==> src/rtl/pluto_epp_pkg.sv <==
// Shared types and constants for the pluto EPP slave front end.
package pluto_epp_pkg;

   typedef enum logic [1:0] {
      ST_IDLE,
      ST_ACT,
      ST_HOLD,
      ST_REL
   } epp_state_e;

   localparam int unsigned EPP_AW   = 5;
   localparam int unsigned RD_BYTES = 4;
   localparam int unsigned LANE_W   = $clog2(RD_BYTES);

   function automatic logic [7:0] byte_lane(input logic [8*RD_BYTES-1:0] word,
                                            input logic [LANE_W-1:0]     lane);
      logic [8*RD_BYTES-1:0] shifted;
      shifted = word >> {lane, 3'b000};
      return shifted[7:0];
   endfunction

endpackage

==> src/rtl/pluto_epp_slave_if.sv <==
// EPP pad-side signal bundle; the host drives the strobes, the slave answers.
interface pluto_epp_slave_if;
   logic       nWrite;
   logic       nDataStr;
   logic       nAddrStr;
   logic [7:0] pport_din;
   logic [7:0] pport_dout;
   logic       pport_oe;
   logic       nWait;

   modport master (
      output nWrite, nDataStr, nAddrStr, pport_din,
      input  pport_dout, pport_oe, nWait
   );

   modport slave (
      input  nWrite, nDataStr, nAddrStr, pport_din,
      output pport_dout, pport_oe, nWait
   );
endinterface

==> src/rtl/pluto_epp_slave_sync.sv <==
// Two-flop synchroniser with a registered previous value for rising-edge detection.
module epp_sync #(
   parameter logic RST_VAL = 1'b0
) (
   input  logic clk,
   input  logic reset,
   input  logic d_i,
   output logic level_o,
   output logic rise_o
);

   logic [1:0] sync_q, sync_d;
   logic       prev_q, prev_d;

   always_comb begin
      sync_d = {sync_q[0], d_i};
      prev_d = sync_q[1];
   end

   always_ff @(posedge clk) begin
      if (reset) begin
         sync_q <= {2{RST_VAL}};
         prev_q <= RST_VAL;
      end else begin
         sync_q <= sync_d;
         prev_q <= prev_d;
      end
   end

   assign level_o = sync_q[1];
   assign rise_o  = sync_q[1] & ~prev_q;

endmodule

==> src/rtl/pluto_epp_slave.sv <==
// EPP slave: strobe synchronisation, nWait handshake, auto-incrementing address,
// 16-bit write assembly and byte-serial readout of 32-bit read words.
module pluto_epp_slave
   import pluto_epp_pkg::*;
#(
   parameter int unsigned AW = EPP_AW
) (
   input  logic                 clk,
   input  logic                 reset,
   pluto_epp_slave_if.slave     epp,
   output logic                 wr_stb,
   output logic [AW-1:0]        wr_addr,
   output logic [7:0]           wr_byte,
   output logic [15:0]          wr_word,
   output logic                 rd_stb,
   output logic [AW-1:0]        rd_addr,
   input  logic [31:0]          rd_data
);

   logic ds_lvl, ds_rise, as_lvl, as_rise, rd_dir, dir_rise_unused;

   epp_sync #(.RST_VAL(1'b0)) u_sync_ds (
      .clk(clk), .reset(reset), .d_i(~epp.nDataStr), .level_o(ds_lvl), .rise_o(ds_rise)
   );
   epp_sync #(.RST_VAL(1'b0)) u_sync_as (
      .clk(clk), .reset(reset), .d_i(~epp.nAddrStr), .level_o(as_lvl), .rise_o(as_rise)
   );
   epp_sync #(.RST_VAL(1'b1)) u_sync_dir (
      .clk(clk), .reset(reset), .d_i(epp.nWrite), .level_o(rd_dir), .rise_o(dir_rise_unused)
   );

   logic active, strobe_edge;
   assign active = ds_lvl | as_lvl;
   // Edge of the combined strobe: some strobe rose and neither was already held.
   assign strobe_edge = (ds_rise | as_rise) & ~((ds_lvl & ~ds_rise) | (as_lvl & ~as_rise));

   epp_state_e       state_q, state_d;
   logic [AW-1:0]    addr_q, addr_d;
   logic [7:0]       lowbyte_q, lowbyte_d;
   logic [31:0]      rbuf_q, rbuf_d;
   logic [7:0]       out_byte_q, out_byte_d;
   logic             is_addr_q, is_addr_d;
   logic             is_read_q, is_read_d;
   logic [31:0]      rd_word;

   always_comb begin
      state_d    = state_q;
      addr_d     = addr_q;
      lowbyte_d  = lowbyte_q;
      rbuf_d     = rbuf_q;
      out_byte_d = out_byte_q;
      is_addr_d  = is_addr_q;
      is_read_d  = is_read_q;
      wr_stb     = 1'b0;
      wr_byte    = '0;
      wr_word    = '0;
      rd_stb     = 1'b0;
      rd_word    = (addr_q[LANE_W-1:0] == '0) ? rd_data : rbuf_q;

      unique case (state_q)
         ST_IDLE: begin
            if (strobe_edge) begin
               state_d   = ST_ACT;
               is_addr_d = as_lvl;
               is_read_d = rd_dir;
            end
         end
         ST_ACT: begin
            state_d = ST_HOLD;
            if (is_addr_q) begin
               if (is_read_q) out_byte_d = 8'(addr_q);
               else           addr_d     = epp.pport_din[AW-1:0];
            end else if (!is_read_q) begin
               wr_stb    = 1'b1;
               wr_byte   = epp.pport_din;
               wr_word   = {epp.pport_din, lowbyte_q};
               lowbyte_d = epp.pport_din;
               addr_d    = addr_q + AW'(1);
            end else begin
               if (addr_q[LANE_W-1:0] == '0) begin
                  rd_stb = 1'b1;
                  rbuf_d = rd_data;
               end
               out_byte_d = byte_lane(rd_word, addr_q[LANE_W-1:0]);
               addr_d     = addr_q + AW'(1);
            end
         end
         ST_HOLD: begin
            if (!active) state_d = ST_REL;
         end
         ST_REL: begin
            state_d = ST_IDLE;
         end
         default: state_d = ST_IDLE;
      endcase
   end

   always_ff @(posedge clk) begin
      if (reset) begin
         state_q    <= ST_IDLE;
         addr_q     <= '0;
         lowbyte_q  <= '0;
         rbuf_q     <= '0;
         out_byte_q <= '0;
         is_addr_q  <= 1'b0;
         is_read_q  <= 1'b0;
      end else begin
         state_q    <= state_d;
         addr_q     <= addr_d;
         lowbyte_q  <= lowbyte_d;
         rbuf_q     <= rbuf_d;
         out_byte_q <= out_byte_d;
         is_addr_q  <= is_addr_d;
         is_read_q  <= is_read_d;
      end
   end

   assign wr_addr        = addr_q;
   assign rd_addr        = addr_q;
   assign epp.pport_dout = out_byte_q;
   assign epp.pport_oe   = (state_q == ST_HOLD) && is_read_q;
   assign epp.nWait      = !((state_q == ST_HOLD) || (state_q == ST_REL));

endmodule

==> src/flat_wrapper.sv <==
// flat-port wrapper written by rule: the top's interface ports become plain ports
module pluto_epp_slave_flat import pluto_epp_pkg::*;
#(
   parameter int unsigned AW = EPP_AW
)
  (clk, reset, wr_stb, wr_addr, wr_byte, wr_word, rd_stb, rd_addr, rd_data, epp_nWrite, epp_nDataStr, epp_nAddrStr, epp_pport_din, epp_pport_dout, epp_pport_oe, epp_nWait);
  pluto_epp_slave_if epp_i ();
  input  logic clk;
  input  logic reset;
  output logic wr_stb;
  output logic [AW-1:0] wr_addr;
  output logic [7:0] wr_byte;
  output logic [15:0] wr_word;
  output logic rd_stb;
  output logic [AW-1:0] rd_addr;
  input  logic [31:0] rd_data;
  input wire logic [$bits(epp_i.nWrite)-1:0] epp_nWrite;
  input wire logic [$bits(epp_i.nDataStr)-1:0] epp_nDataStr;
  input wire logic [$bits(epp_i.nAddrStr)-1:0] epp_nAddrStr;
  input wire logic [$bits(epp_i.pport_din)-1:0] epp_pport_din;
  output wire logic [$bits(epp_i.pport_dout)-1:0] epp_pport_dout;
  output wire logic [$bits(epp_i.pport_oe)-1:0] epp_pport_oe;
  output wire logic [$bits(epp_i.nWait)-1:0] epp_nWait;
  assign epp_i.nWrite = epp_nWrite;
  assign epp_i.nDataStr = epp_nDataStr;
  assign epp_i.nAddrStr = epp_nAddrStr;
  assign epp_i.pport_din = epp_pport_din;
  assign epp_pport_dout = epp_i.pport_dout;
  assign epp_pport_oe = epp_i.pport_oe;
  assign epp_nWait = epp_i.nWait;
  pluto_epp_slave #(.AW(AW)) u_core (.clk(clk), .reset(reset), .epp(epp_i), .wr_stb(wr_stb), .wr_addr(wr_addr), .wr_byte(wr_byte), .wr_word(wr_word), .rd_stb(rd_stb), .rd_addr(rd_addr), .rd_data(rd_data));
endmodule
==> config.mk <==
export PLATFORM = ihp-sg13g2
export DESIGN_NAME = pluto_epp_slave_flat
export DESIGN_NICKNAME = d
export VERILOG_FILES = /design/src/rtl/pluto_epp_pkg.sv /design/src/rtl/pluto_epp_slave_if.sv /design/src/rtl/pluto_epp_slave_sync.sv /design/src/rtl/pluto_epp_slave.sv /design/src/flat_wrapper.sv
export SDC_FILE = /design/constraint.sdc
export NUM_CORES = 1
export LEC_CHECK = 0
export BUFFER_PORTS_ARGS = -buffer_cell sg13g2_buf_2
export CAP_MARGIN = 5
export CORE_MARGIN = 22
export CORE_UTILIZATION = 50
export CTS_CLUSTER_SIZE = 4
export DETAILED_ROUTE_END_ITERATION = 10
export HOLD_SLACK_MARGIN = 0.06
export PLACE_DENSITY = 0.84
export REMOVE_ABC_BUFFERS = 1
export SETUP_SLACK_MARGIN = 0.15
export SLEW_MARGIN = 10
export SYNTH_ARGS = -nofsm -noshare
export SYNTH_HDL_FRONTEND = slang
export SYNTH_SLANG_ARGS = --single-unit
==> constraint.sdc <==
create_clock -name clk -period 1.27 [get_ports clk]
set_input_delay 0.0635 -clock clk [delete_from_list [all_inputs] [get_ports clk]]
set_output_delay 0.0635 -clock clk [all_outputs]
set_load 0.05 [all_outputs]
Word-level counts from Yosys, hierarchy flattened
Index checks and enable logic that the tools add are counted.
- input port bits: 45
- logic and storage cells: 70
- register bits: 65
- output and inout port bits: 46
- equal/unequal tests: 6
- mux-type cells: 22
- shifts and indexed selects: 1
- $add $sub $neg: 1
- reductions and logical operators: 11
- bitwise operators: 17
- operator list (kind ; count):
    $mux W16 ; 3
    $mux W8 ; 6
    $mux W32 ; 1
    $shr A32 B5 Y8 ; 1
    $mux W5 ; 2
    $not A1 Y1 ; 9
    $pmux W2 S4 ; 1
    $reduce_and A2 Y1 ; 4
    $mux W1 ; 7
    $reduce_and A3 Y1 ; 2
    $add A5 B1 Y5 const B ; 1
    $and A1 B1 Y1 ; 5
    $eq A2 B2 Y1 const B ; 2
    $logic_not A2 Y1 ; 2
    $mux W2 ; 2
    $ne A2 B2 Y1 const B ; 2
    $or A1 B1 Y1 ; 3
    $eq A2 B1 Y1 const B ; 1
    $ne A2 B1 Y1 const B ; 1
    $logic_and A1 B1 Y1 ; 1
    $logic_not A1 Y1 ; 1
    $logic_or A1 B1 Y1 ; 1

Logic depth before layout (Yosys ltp)
Gate-level depths: netlist of the first run.
- depth after elaboration: 9
- gate-level depth with buffers: 8
- depth with buffers taken out: 5

By module
From an unflattened synthesis of the first run, not the netlist that was laid out.
- cells, all modules: 331
- area total of the unflattened synthesis: 5729.6 µm²
- by module, submodules not included (module ; area each (µm²) ; instances ; seq. area each (µm²) ; cells each):
    pluto_epp_slave ; 5143.6 ; 1 ; 2400.5 ; 307
    epp_sync at u_core.u_sync_as ... ; 197.8 ; 2 ; 147.0 ; 8
    epp_sync at u_core.u_sync_dir ; 190.5 ; 1 ; 147.0 ; 8

Worst setup path before layout of the first run
OpenSTA, ideal clock, no wires.
- path type: register -> output
- from: register u_core.state_q[0]
- to: output wr_word[10]
- setup slack: 74 ps
- data required time: 1207 ps
- path buffers: 3
- arrival time: 1133 ps
- cell stages (with the launch flop): 9
- cells stage by stage: dfrbpq_1 -> nor2b_2 -> nand3_1 -> buf_4 -> inv_8 -> buf_8 -> nand2_2 -> inv_1 -> buf_1
- word-level cells in the longest chain between the ends: 2
- RTL lines (item ; RTL line ; text):
    start, declared ; pluto_epp_slave.sv:37 ; epp_state_e state_q, state_d;
    start signal, assigned ; pluto_epp_slave.sv:108 ; state_q <= state_d;
    $eq A2 B1 Y1 ; pluto_epp_slave.sv:60 ; unique case (state_q)
    $mux W16 ; pluto_epp_slave.sv:60 ;
    end, declared ; flat_wrapper.sv:13 ; output logic [15:0] wr_word;
No other way between the ends.

Worst setup path after layout of the first run
- from: register u_core.state_q[0]
- to: output wr_word[5]
The elaborated chain is that of the path after synthesis.

==> metrics.yaml, run 1 <==
run_status: "finished with violations"
failed_checks: "max-fanout violations"
overflow: 0
netlist_area_mm2: 0.00552
synth_top_area_cell: "dfrbpq_1"
antenna_found_initial: 0
clk_latency_ps: 330
die_y_um: 149
ys_seq_area_share_pct: 50.5
wl_um: 15800
switching_share_pct: 19.0
numClockSinks: 57
fin_skew_ps: 5.46
grt_use_total_pct: 8.72
synth_comb_area_leader: "simple AND/OR/NAND/NOR gates"
synth_compound_area_share_pct: 12.6
slew_headroom_pct: 89.4
p_leak_nw: 217
drtIter0Drc: 181
globalplace.congestion: 0.533
n_antenna_cell: 0
die_w_um: 149
route.detailed.drc: 0
synthMuxAreaShare_pct: 5.68
dr_total_vias: 3147
drv_slew: 0
final_nets: 604
core_mm2: 0.0107
maxCapViolations: 0
power_per_cell_area_mw_per_mm2: 514
cts_buffer_depth: 2
wire_per_inst_um: 28.0
hpwlAfterDp_um: 8910
p_int_mw: 3.74
placed_cell_area_mm2: 0.00662
drv_fanout: 1
fin_crit_ps: 1270
grt_pass1_vias: 3052
io_pins: 91
hold_class: "in -> reg"
synth_commonest_cells: "57 x dfrbpq_1, 56 x nand2_1, 27 x a21oi_1, 20 x buf_1, 20 x nand2_2"
grt_max_degree: 17
end_kind: "output port"
area_delta_synth_final_pct: 62.6
fillers: 323
crit_arrival_ps: 1200
yosysMostFrequentCell: "dfrbpq_1"
port_buffers: 90
rows: 27
synthXorXnorAreaFrac_pct: 0
setup_viol: 0
tritoncts: "done"
clk_pin_slew_ps: 30
start_util_pct: 51.7
rsz0062_at_grt: "true"
pre_cts_ws_ps: 92.9
synthTopCellsByArea: "dfrbpq_1 51%, nand2_1 7.4%, a21oi_2 5.0%"
ant_nets: 0
period_share_pct: 99.7
tightest_slew_ps: 265
clock-root-buffer: "buf_4"
cp_data_required_time_ps: 1210
hold_violations: 0
synth_flop_cell: "dfrbpq_1"
netlist.area_leader.share_pct: 50.5
p_comb_share_pct: 12.5
synth-simple-area-share_pct: 21.9
vias_per_cell: 5.58
ir_drop_v: 0.00795
total_power_mw: 4.61
yosysWarnings: 1
dieArea_mm2: 0.0222
synth.avg_cell_area_um2: 17.1
ys_ff_latch: 57
layout-drive-gt1-share_pct: 39.4
cts_made_buffers: 17
taps: 0
cp_max_fo: 8
synth_cells: 324
crit_type: "reg -> out"
ys_types: 29
critPathLaunchType: "flop"
final.setup.worst_slack_ps: 3.87
power_frac_seq_pct: 54.3
dr.pass1.iters: 4
htreeDepth: 4
grt_pass1_wl_um: 21100
fmax_mhz: 790
clockPowerShare_pct: 33.2
fin_area_mm2: 0.00898
p_switching_mw: 0.875
[flip-flops by register name, indices dropped and copies added, names as in the netlist, 2 cells and up]
signal	flops
u_core.epp.pport_dout	8
u_core.lowbyte_q	8
u_core.rbuf_q	24
u_core.rd_addr	5
u_core.state_q	2
u_core.u_sync_as.sync_q	2
u_core.u_sync_dir.sync_q	2
u_core.u_sync_ds.sync_q	2
[kinds of logic (layout without fill, tap and decap cells)]
| family | after synthesis | count (layout) |
|---|---|---|
| AND/OR/NAND/NOR | 140 | 140 |
| AO/OA/AOI/OAI | 63 | 63 |
| flip-flops | 57 | 57 |
| buffers and inverters | 49 | 233 |
| multiplexers | 14 | 14 |
| other | 1 | 57 |
[power by group through the flow]
stage | Clock [mW] | Sequential [mW] | Combinational [mW]
after CTS | 1.52 | 2.50 | 0.502
after global routing | 1.63 | 2.51 | 0.612
after global placement | 0 | 2.52 | 0.340
after floorplan | 0 | 2.54 | 0.182
final | 1.53 | 2.50 | 0.579
after detailed placement | 0 | 2.52 | 0.348
[metrics by stage]
stage	util (%)	std cells	TNS, ps	hold WS [ps]
after floorplan	-	349	-23060	113
after global placement	62.0	471	0	178
after detailed placement	62.0	471	0	181
after CTS	78.5	550	0	-67.5
after global routing	84.1	564	-1260	88.5
final	84.1	564	0	98.3
[per-layer routing]
layer / GRT usage (%) / routed length [um] / up-vias
Metal5: 0 / 5 / -
Metal4: 0.866 / 1340 / 2
Metal3: 11.4 / 5810 / 178
Metal2: 24.4 / 8640 / 1437
Metal1: - / - / 1530
[layout make-up]
type	count	area [um2]	share of cell area (%)
Inverter	18	165	1.84
Sequential cell	57	2800	31.2
Tie cell	57	414	4.61
Clock buffer	17	392	4.36
Clock inverter	7	38.1	0.424
Multi-Input combinational cell	217	2340	26.1
Timing Repair Buffer	191	2830	31.5
[worst max-delay path, cell delays in order, from the launching register on]
cell and delay (ps):
dfrbpq_2 190, nor2b_2 130, nand3_1 100, buf_4 110, inv_8 40, buf_16 70
and2_2 120, buf_8 90
[worst paths after layout]
| path | startpoint | cells past startpoint | to | slack, ps |
|---|---|---|---|---|
| worst min register to register | u_core.u_sync_as.sync_q[0] | 1 | u_core.u_sync_as.sync_q[1] | 260 |
| worst max-delay path | u_core.state_q[0] | 7 | wr_word[5] | 4 |
| worst min-delay path | rd_data[1] | 4 | u_core.epp.pport_dout[1] | 100 |
| worst max register to register | u_core.state_q[0] | 10 | u_core.rbuf_q[27] | 110 |
[repair_timing]
| item | CTS | global route |
|---|---|---|
| setup buffers | 16 | 14 |
| pin swaps | 10 | 28 |
| gates resized for setup | 93 | 69 |
| hold buffers | 39 | 1 |
| hold endpoints to repair | 41 | 1 |
| endpoints found under the setup margin | 41 | 58 |
[cell usage in the layout, fill, tap and decap left out]
master	n
a21oi_1	21
nand3b_1	1
mux2_1	11
nor2b_1	6
nand4_1	6
dfrbpq_1	53
buf_4	5
inv_8	2
buf_1	34
or3_1	4
nand2_2	41
tiehi	57
a21oi_2	25
dfrbpq_2	4
inv_1	14
o21ai_1	11
buf_2	73
a22oi_1	3
buf_8	45
and2_2	3
or2_1	5
nand3_1	8
a221oi_1	2
dlygate4sd3_1	39
buf_16	12
inv_2	2
nand2_1	35
nand2b_1	9
a21o_1	1
mux4_1	3
inv_4	7
and2_1	6
nor2_1	13
nor2b_2	1
nor2_2	2
(Power assumes the default switching activity.)
==> run 2: changes to the inputs <==
==> constraint.sdc (replaced) <==
create_clock -name clk -period 1.4 [get_ports clk]
set_input_delay 0.07 -clock clk [delete_from_list [all_inputs] [get_ports clk]]
set_output_delay 0.07 -clock clk [all_outputs]
set_load 0.02 [all_outputs]
==> metrics.yaml, run 2 (same netlist as run 1, synthesis figures left out) <==
htreeDepth: 4  # unchanged
final_common_cell: "buf_2"
tritoncts: "done"
dr_wl_metal4_um: 809  # -39%
r2r_slack_ps: 180  # +70 ps
n_antenna_cell: 0  # unchanged
cts_buffer_depth: 2  # unchanged
fin_crit_ps: 1250
drv_fanout: 1  # unchanged
ant_nets: 0  # unchanged
rsz0062_at_grt: "true"
crit_slowest_cell: "dfrbpq_2"
run_status: "finished with violations"
antenna_found_initial: 0  # unchanged
final.setup.worst_slack_ps: 150  # +146 ps
regMostFlops: "u_core.rbuf_q"
final_cell_mix: "71 x buf_2, 57 x tiehi, 52 x dfrbpq_1, 50 x nand2_1"
rows: 27  # unchanged
start_util_pct: 51.7  # unchanged
failed_checks: "max-fanout violations"
power_per_cell_area_mw_per_mm2: 494  # -3.9%
pre_cts_ws_ps: 162  # +69.3 ps
dieArea_mm2: 0.0222  # unchanged
die_y_um: 149  # unchanged
hpwlAfterDp_um: 8950  # +0.48%
tightest_slew_ps: 289  # +23.8 ps
crit_type: "reg -> out"
dr.pass1.iters: 4  # unchanged
hold_class: "in -> reg"
layout-drive-gt1-share_pct: 32.4  # -7.0 points
maxCapViolations: 0  # unchanged
clk_latency_ps: 330  # about the same
route.detailed.drc: 0  # unchanged
die_w_um: 149  # unchanged
fmax_mhz: 800
wl_um: 13600  # -14%
area_delta_synth_final_pct: 48.5
hold_violations: 0  # unchanged
slew_headroom_pct: 88.5  # -0.95 points
grt_pass1_wl_um: 20000  # -5.5%
wl_metal2_um: 7650  # -11%
critPathLaunchType: "flop"
fin_skew_ps: 1.75  # -3.70 ps
placed_cell_area_mm2: 0.00658  # -0.66%
crit_top_cell: "buf_8"
port_buffers: 90  # unchanged
fin_tns_setup_ps: 0  # unchanged
drv_slew: 0  # unchanged
vias_per_cell: 5.42  # -2.9%
cts_made_buffers: 17  # unchanged
max_stage_delay_ps: 180  # about the same
largest_reg_flops: 24  # unchanged
globalplace.congestion: 0.528  # -0.92%
routed-wl-metal3_um: 5100  # -12%
crit_buf_inv: 5  # +1
wire_per_inst_um: 24.8  # -11%
drtIter0Drc: 183  # +1.1%
numClockSinks: 57  # unchanged
end_kind: "output port"
setup_viol: 0  # unchanged
cp_data_required_time_ps: 1330  # +120 ps
io_pins: 91  # unchanged
dr_total_vias: 2963  # -5.8%
grt_use_total_pct: 8.26  # -0.46 points
p_leak_nw: 233  # +7.7%
cp_cell_sequence: "nor2b_2, buf_1, nand4_1, buf_4, inv_8, buf_8, buf_8"
crit_family: "buffers and inverters"
core_mm2: 0.0107  # unchanged
clk_pin_slew_ps: 30  # about the same
final_nets: 587  # -2.8%
cp_max_fo: 7  # -1
overflow: 0  # unchanged
crit_arrival_ps: 1180  # -20 ps
fin_area_mm2: 0.00821  # -8.6%
taps: 0  # unchanged
grt_pass1_vias: 2897  # -5.1%
grt_max_degree: 17  # unchanged
period_share_pct: 89.3
ir_drop_v: 0.00493  # -38%
clock-root-buffer: "buf_4"
run 2: cell types whose count changed in the layout (fill, tap and decap cells not counted), sizes merged:
| cell | delta |
|---|---|
| dlygate4sd3 | -2 |
| buf | -15 |
run 2: repair_timing:
item                       in CTS  in global routing
pin swaps                       3                  6
hold endpoints to repair       38                  0
setup buffers                   3                 15
hold buffers                   37                  0
gates resized for setup        40                 21
setup endpoints to repair      28                 27
run 2: stage by stage:
stage          std cells  power (mW)  util, %  hold WS [ps]
6_report             547        4.05     76.8          79.5
5_1_grt              547        4.18     76.8          65.4
4_1_cts              532        4.03     74.3          66.3
3_5_place_dp         468        2.56     61.6           187
3_3_place_gp         468        2.56     61.6           184
2_1_floorplan        349        2.43        -           120
run 2: area by class of cell:
cell class                      instances  area, um2
Clock buffer                           17        392
Sequential cell                        57       2800
Clock inverter                          7       38.1
Tie cell                               57        414
Inverter                               18        156
Fill cell                             427       2470
Multi-Input combinational cell        217       2240
Timing Repair Buffer                  174       2160
run 2: where the power goes:
part	total [mW]	switching (mW)	internal, mW
clock	1.36	0.487	0.874
combinational	0.418	0.197	0.221
sequential	2.27	0.0189	2.25
total	4.05	0.703	3.35
run 2: path summary, 6_finish.rpt:
kind / startpoint / endpoint / cells after the start
hold reg to reg: u_core.u_sync_as.sync_q[0] / u_core.u_sync_as.sync_q[1] / 1
hold / removal: reset / u_core.rbuf_q[29] / 3
setup / recovery: u_core.state_q[0] / rd_stb / 7
setup reg to reg: u_core.state_q[0] / u_core.rbuf_q[23] / 8
run 2: per-layer routing:
metal   track usage, %  part of all wire, %  up-vias
Metal5               0                0.052        -
Metal4           0.317                  6.0        2
Metal2            23.2                   56     1340
Metal3            11.1                   38      124
Metal1               -                    -     1497
run 2: worst register-to-register path: cells and delay by family, from the launching register on:
kind	cells	stage delay (ps)
AO/OA/AOI/OAI	1	60
flip-flops	1	180
AND/OR/NAND/NOR	3	340
buffers and inverters	4	500
==> run 3: changes to the inputs <==
--- a/config.mk
+++ b/config.mk
@@ -11,6 +11,7 @@
 export CORE_UTILIZATION = 50
 export CTS_CLUSTER_SIZE = 4
 export DETAILED_ROUTE_END_ITERATION = 10
+export GPL_TIMING_DRIVEN = 0
 export HOLD_SLACK_MARGIN = 0.06
 export PLACE_DENSITY = 0.84
 export REMOVE_ABC_BUFFERS = 1
==> metrics.yaml, run 3 (same netlist as run 1, synthesis figures left out) <==
run_status: "finished with violations"
failed_checks: "max-fanout violations"
die_y_um: 149  # unchanged
fin_skew_ps: 8.75  # +6.99 ps
hold_class: "in -> reg"
wl_um: 14900  # +9.6%
rsz0062_at_grt: "true"
area_delta_synth_final_pct: 52.1
critPathLaunchType: "flop"
dieArea_mm2: 0.0222  # unchanged
end_kind: "flop"
final_nets: 590  # +0.51%
multi_input_area_mm2: 0.00225  # +0.24%
slew_headroom_pct: 89.2  # +0.69 points
grt_pass1_wl_um: 20200  # +1.4%
fin_crit_ps: 1250  # +0.608 ps
clock-root-buffer: "buf_4"
start_util_pct: 51.7  # unchanged
pre_cts_ws_ps: -247  # -409 ps
tightest_slew_ps: 271  # -17.2 ps
dr.pass1.iters: 4  # unchanged
cts_made_buffers: 17  # unchanged
cp_data_required_time_ps: 1570  # +240 ps
hold_violations: 0  # unchanged
globalplace.congestion: 0.528  # -0.11%
final_common_cell: "buf_2"
largest_reg_flops: 24  # unchanged
period_share_pct: 89.3  # about the same
numClockSinks: 57  # unchanged
grt_use_total_pct: 8.45  # +0.18 points
antenna_found_initial: 0  # unchanged
power_per_cell_area_mw_per_mm2: 488  # -1.2%
p_leak_nw: 234  # +0.22%
fillers: 385  # -9.8%
core_mm2: 0.0107  # unchanged
layout-drive-gt1-share_pct: 34.0  # +1.6 points
hpwlAfterDp_um: 9200  # +2.7%
maxCapViolations: 0  # unchanged
fmax_mhz: 799  # about the same
vias_per_cell: 5.62  # +3.7%
n_antenna_cell: 0  # unchanged
drv_slew: 0  # unchanged
overflow: 0  # unchanged
rows: 27  # unchanged
dr_total_vias: 3090  # +4.3%
ir_drop_v: 0.00759  # +54%
area.sequential_mm2: 0.00280  # about the same
htreeDepth: 4  # unchanged
cp_max_fo: 8  # +1
clk_latency_ps: 340  # about the same
wire_per_inst_um: 27.0  # +9.0%
drv_fanout: 1  # unchanged
tritoncts: "done"
ant_nets: 0  # unchanged
final_cell_mix: "71 x buf_2, 57 x tiehi, 53 x dfrbpq_1, 49 x nand2_1, 42 x buf_8"
grt_max_degree: 17  # unchanged
final_util_pct: 78.7  # +1.9 points
crit_arrival_ps: 1430  # +250 ps
grt_pass1_vias: 2902  # +0.17%
drtIter0Drc: 232  # +27%
die_w_um: 149  # unchanged
cts_buffer_depth: 2  # unchanged
route.detailed.drc: 0  # unchanged
fin_tns_setup_ps: 0  # unchanged
clk_pin_slew_ps: 30  # about the same
port_buffers: 90  # unchanged
io_pins: 91  # unchanged
crit_type: "reg -> reg"
final.setup.worst_slack_ps: 149  # -0.608 ps
regMostFlops: "u_core.rbuf_q"
setup_viol: 0  # unchanged
taps: 0  # unchanged
[run 3: cell types whose count changed in the layout (fill, tap and decap cells not counted), sizes merged]
cell	previous run	this run
buf	154	159
dlygate4sd3	37	35
[run 3: cell type report]
type | count | area share (%)
flip-flops and latches | 57 | 33.3
tie cells | 57 | 4.92
inverters | 18 | 2.18
clock inverters | 7 | 0.453
clock buffers | 17 | 4.66
multi-input cells | 217 | 26.7
repair buffers | 177 | 27.7
[run 3: where the power goes]
group	total [mW]	internal, mW	switching [mW]
Clock	1.38	0.875	0.508
Sequential	2.27	2.25	0.0182
Combinational	0.443	0.233	0.210
Total	4.10	3.36	0.736
[run 3: final timing paths]
kind,from,end,slack (ps),cells past startpoint
worst max register to register,u_core.is_addr_q,u_core.rd_addr[0],150,7
worst min-delay path,rd_data[6],u_core.epp.pport_dout[6],100,4
worst min register to register,u_core.u_sync_as.sync_q[0],u_core.u_sync_as.sync_q[1],260,1
worst max-delay path,u_core.is_addr_q,u_core.rd_addr[0],150,7
[run 3: metal layers]
layer   vias up  global-route usage (%)  routed length, um
Metal1     1495                       -                  -
Metal3      187                    11.0               5260
Metal2     1402                    23.8               8280
Metal4        6                   0.655               1280
Metal5        -                       0                 46
[run 3: what timing repair did]
| item | 4_1_cts | 5_1_grt |
|---|---|---|
| endpoints found under the setup margin | 61 | 48 |
| resized for setup | 57 | 32 |
| pin swaps | 1 | 10 |
| endpoints found under the hold margin | 38 | 0 |
| hold buffers | 35 | 0 |
| setup buffers | 4 | 20 |
[run 3: worst max-delay path: stages (launching register included)]
cell and delay [ps]:
dfrbpq_1 180, buf_8 90, buf_2 100, buf_1 160, nand2_1 80, and2_1 140, o21ai_1 110, a221oi_1 220
[run 3: metrics by stage]
| stage | power, mW | area (um2) | hold WS (ps) | cells |
|---|---|---|---|---|
| after floorplan | 2.43 | 5550 | 120 | 349 |
| after global placement | 2.54 | 6360 | 185 | 439 |
| after detailed placement | 2.56 | 6580 | 186 | 468 |
| after CTS | 4.04 | 8010 | 78.2 | 530 |
| after global routing | 4.21 | 8400 | 82.9 | 550 |
| final | 4.10 | 8400 | 105 | 550 |
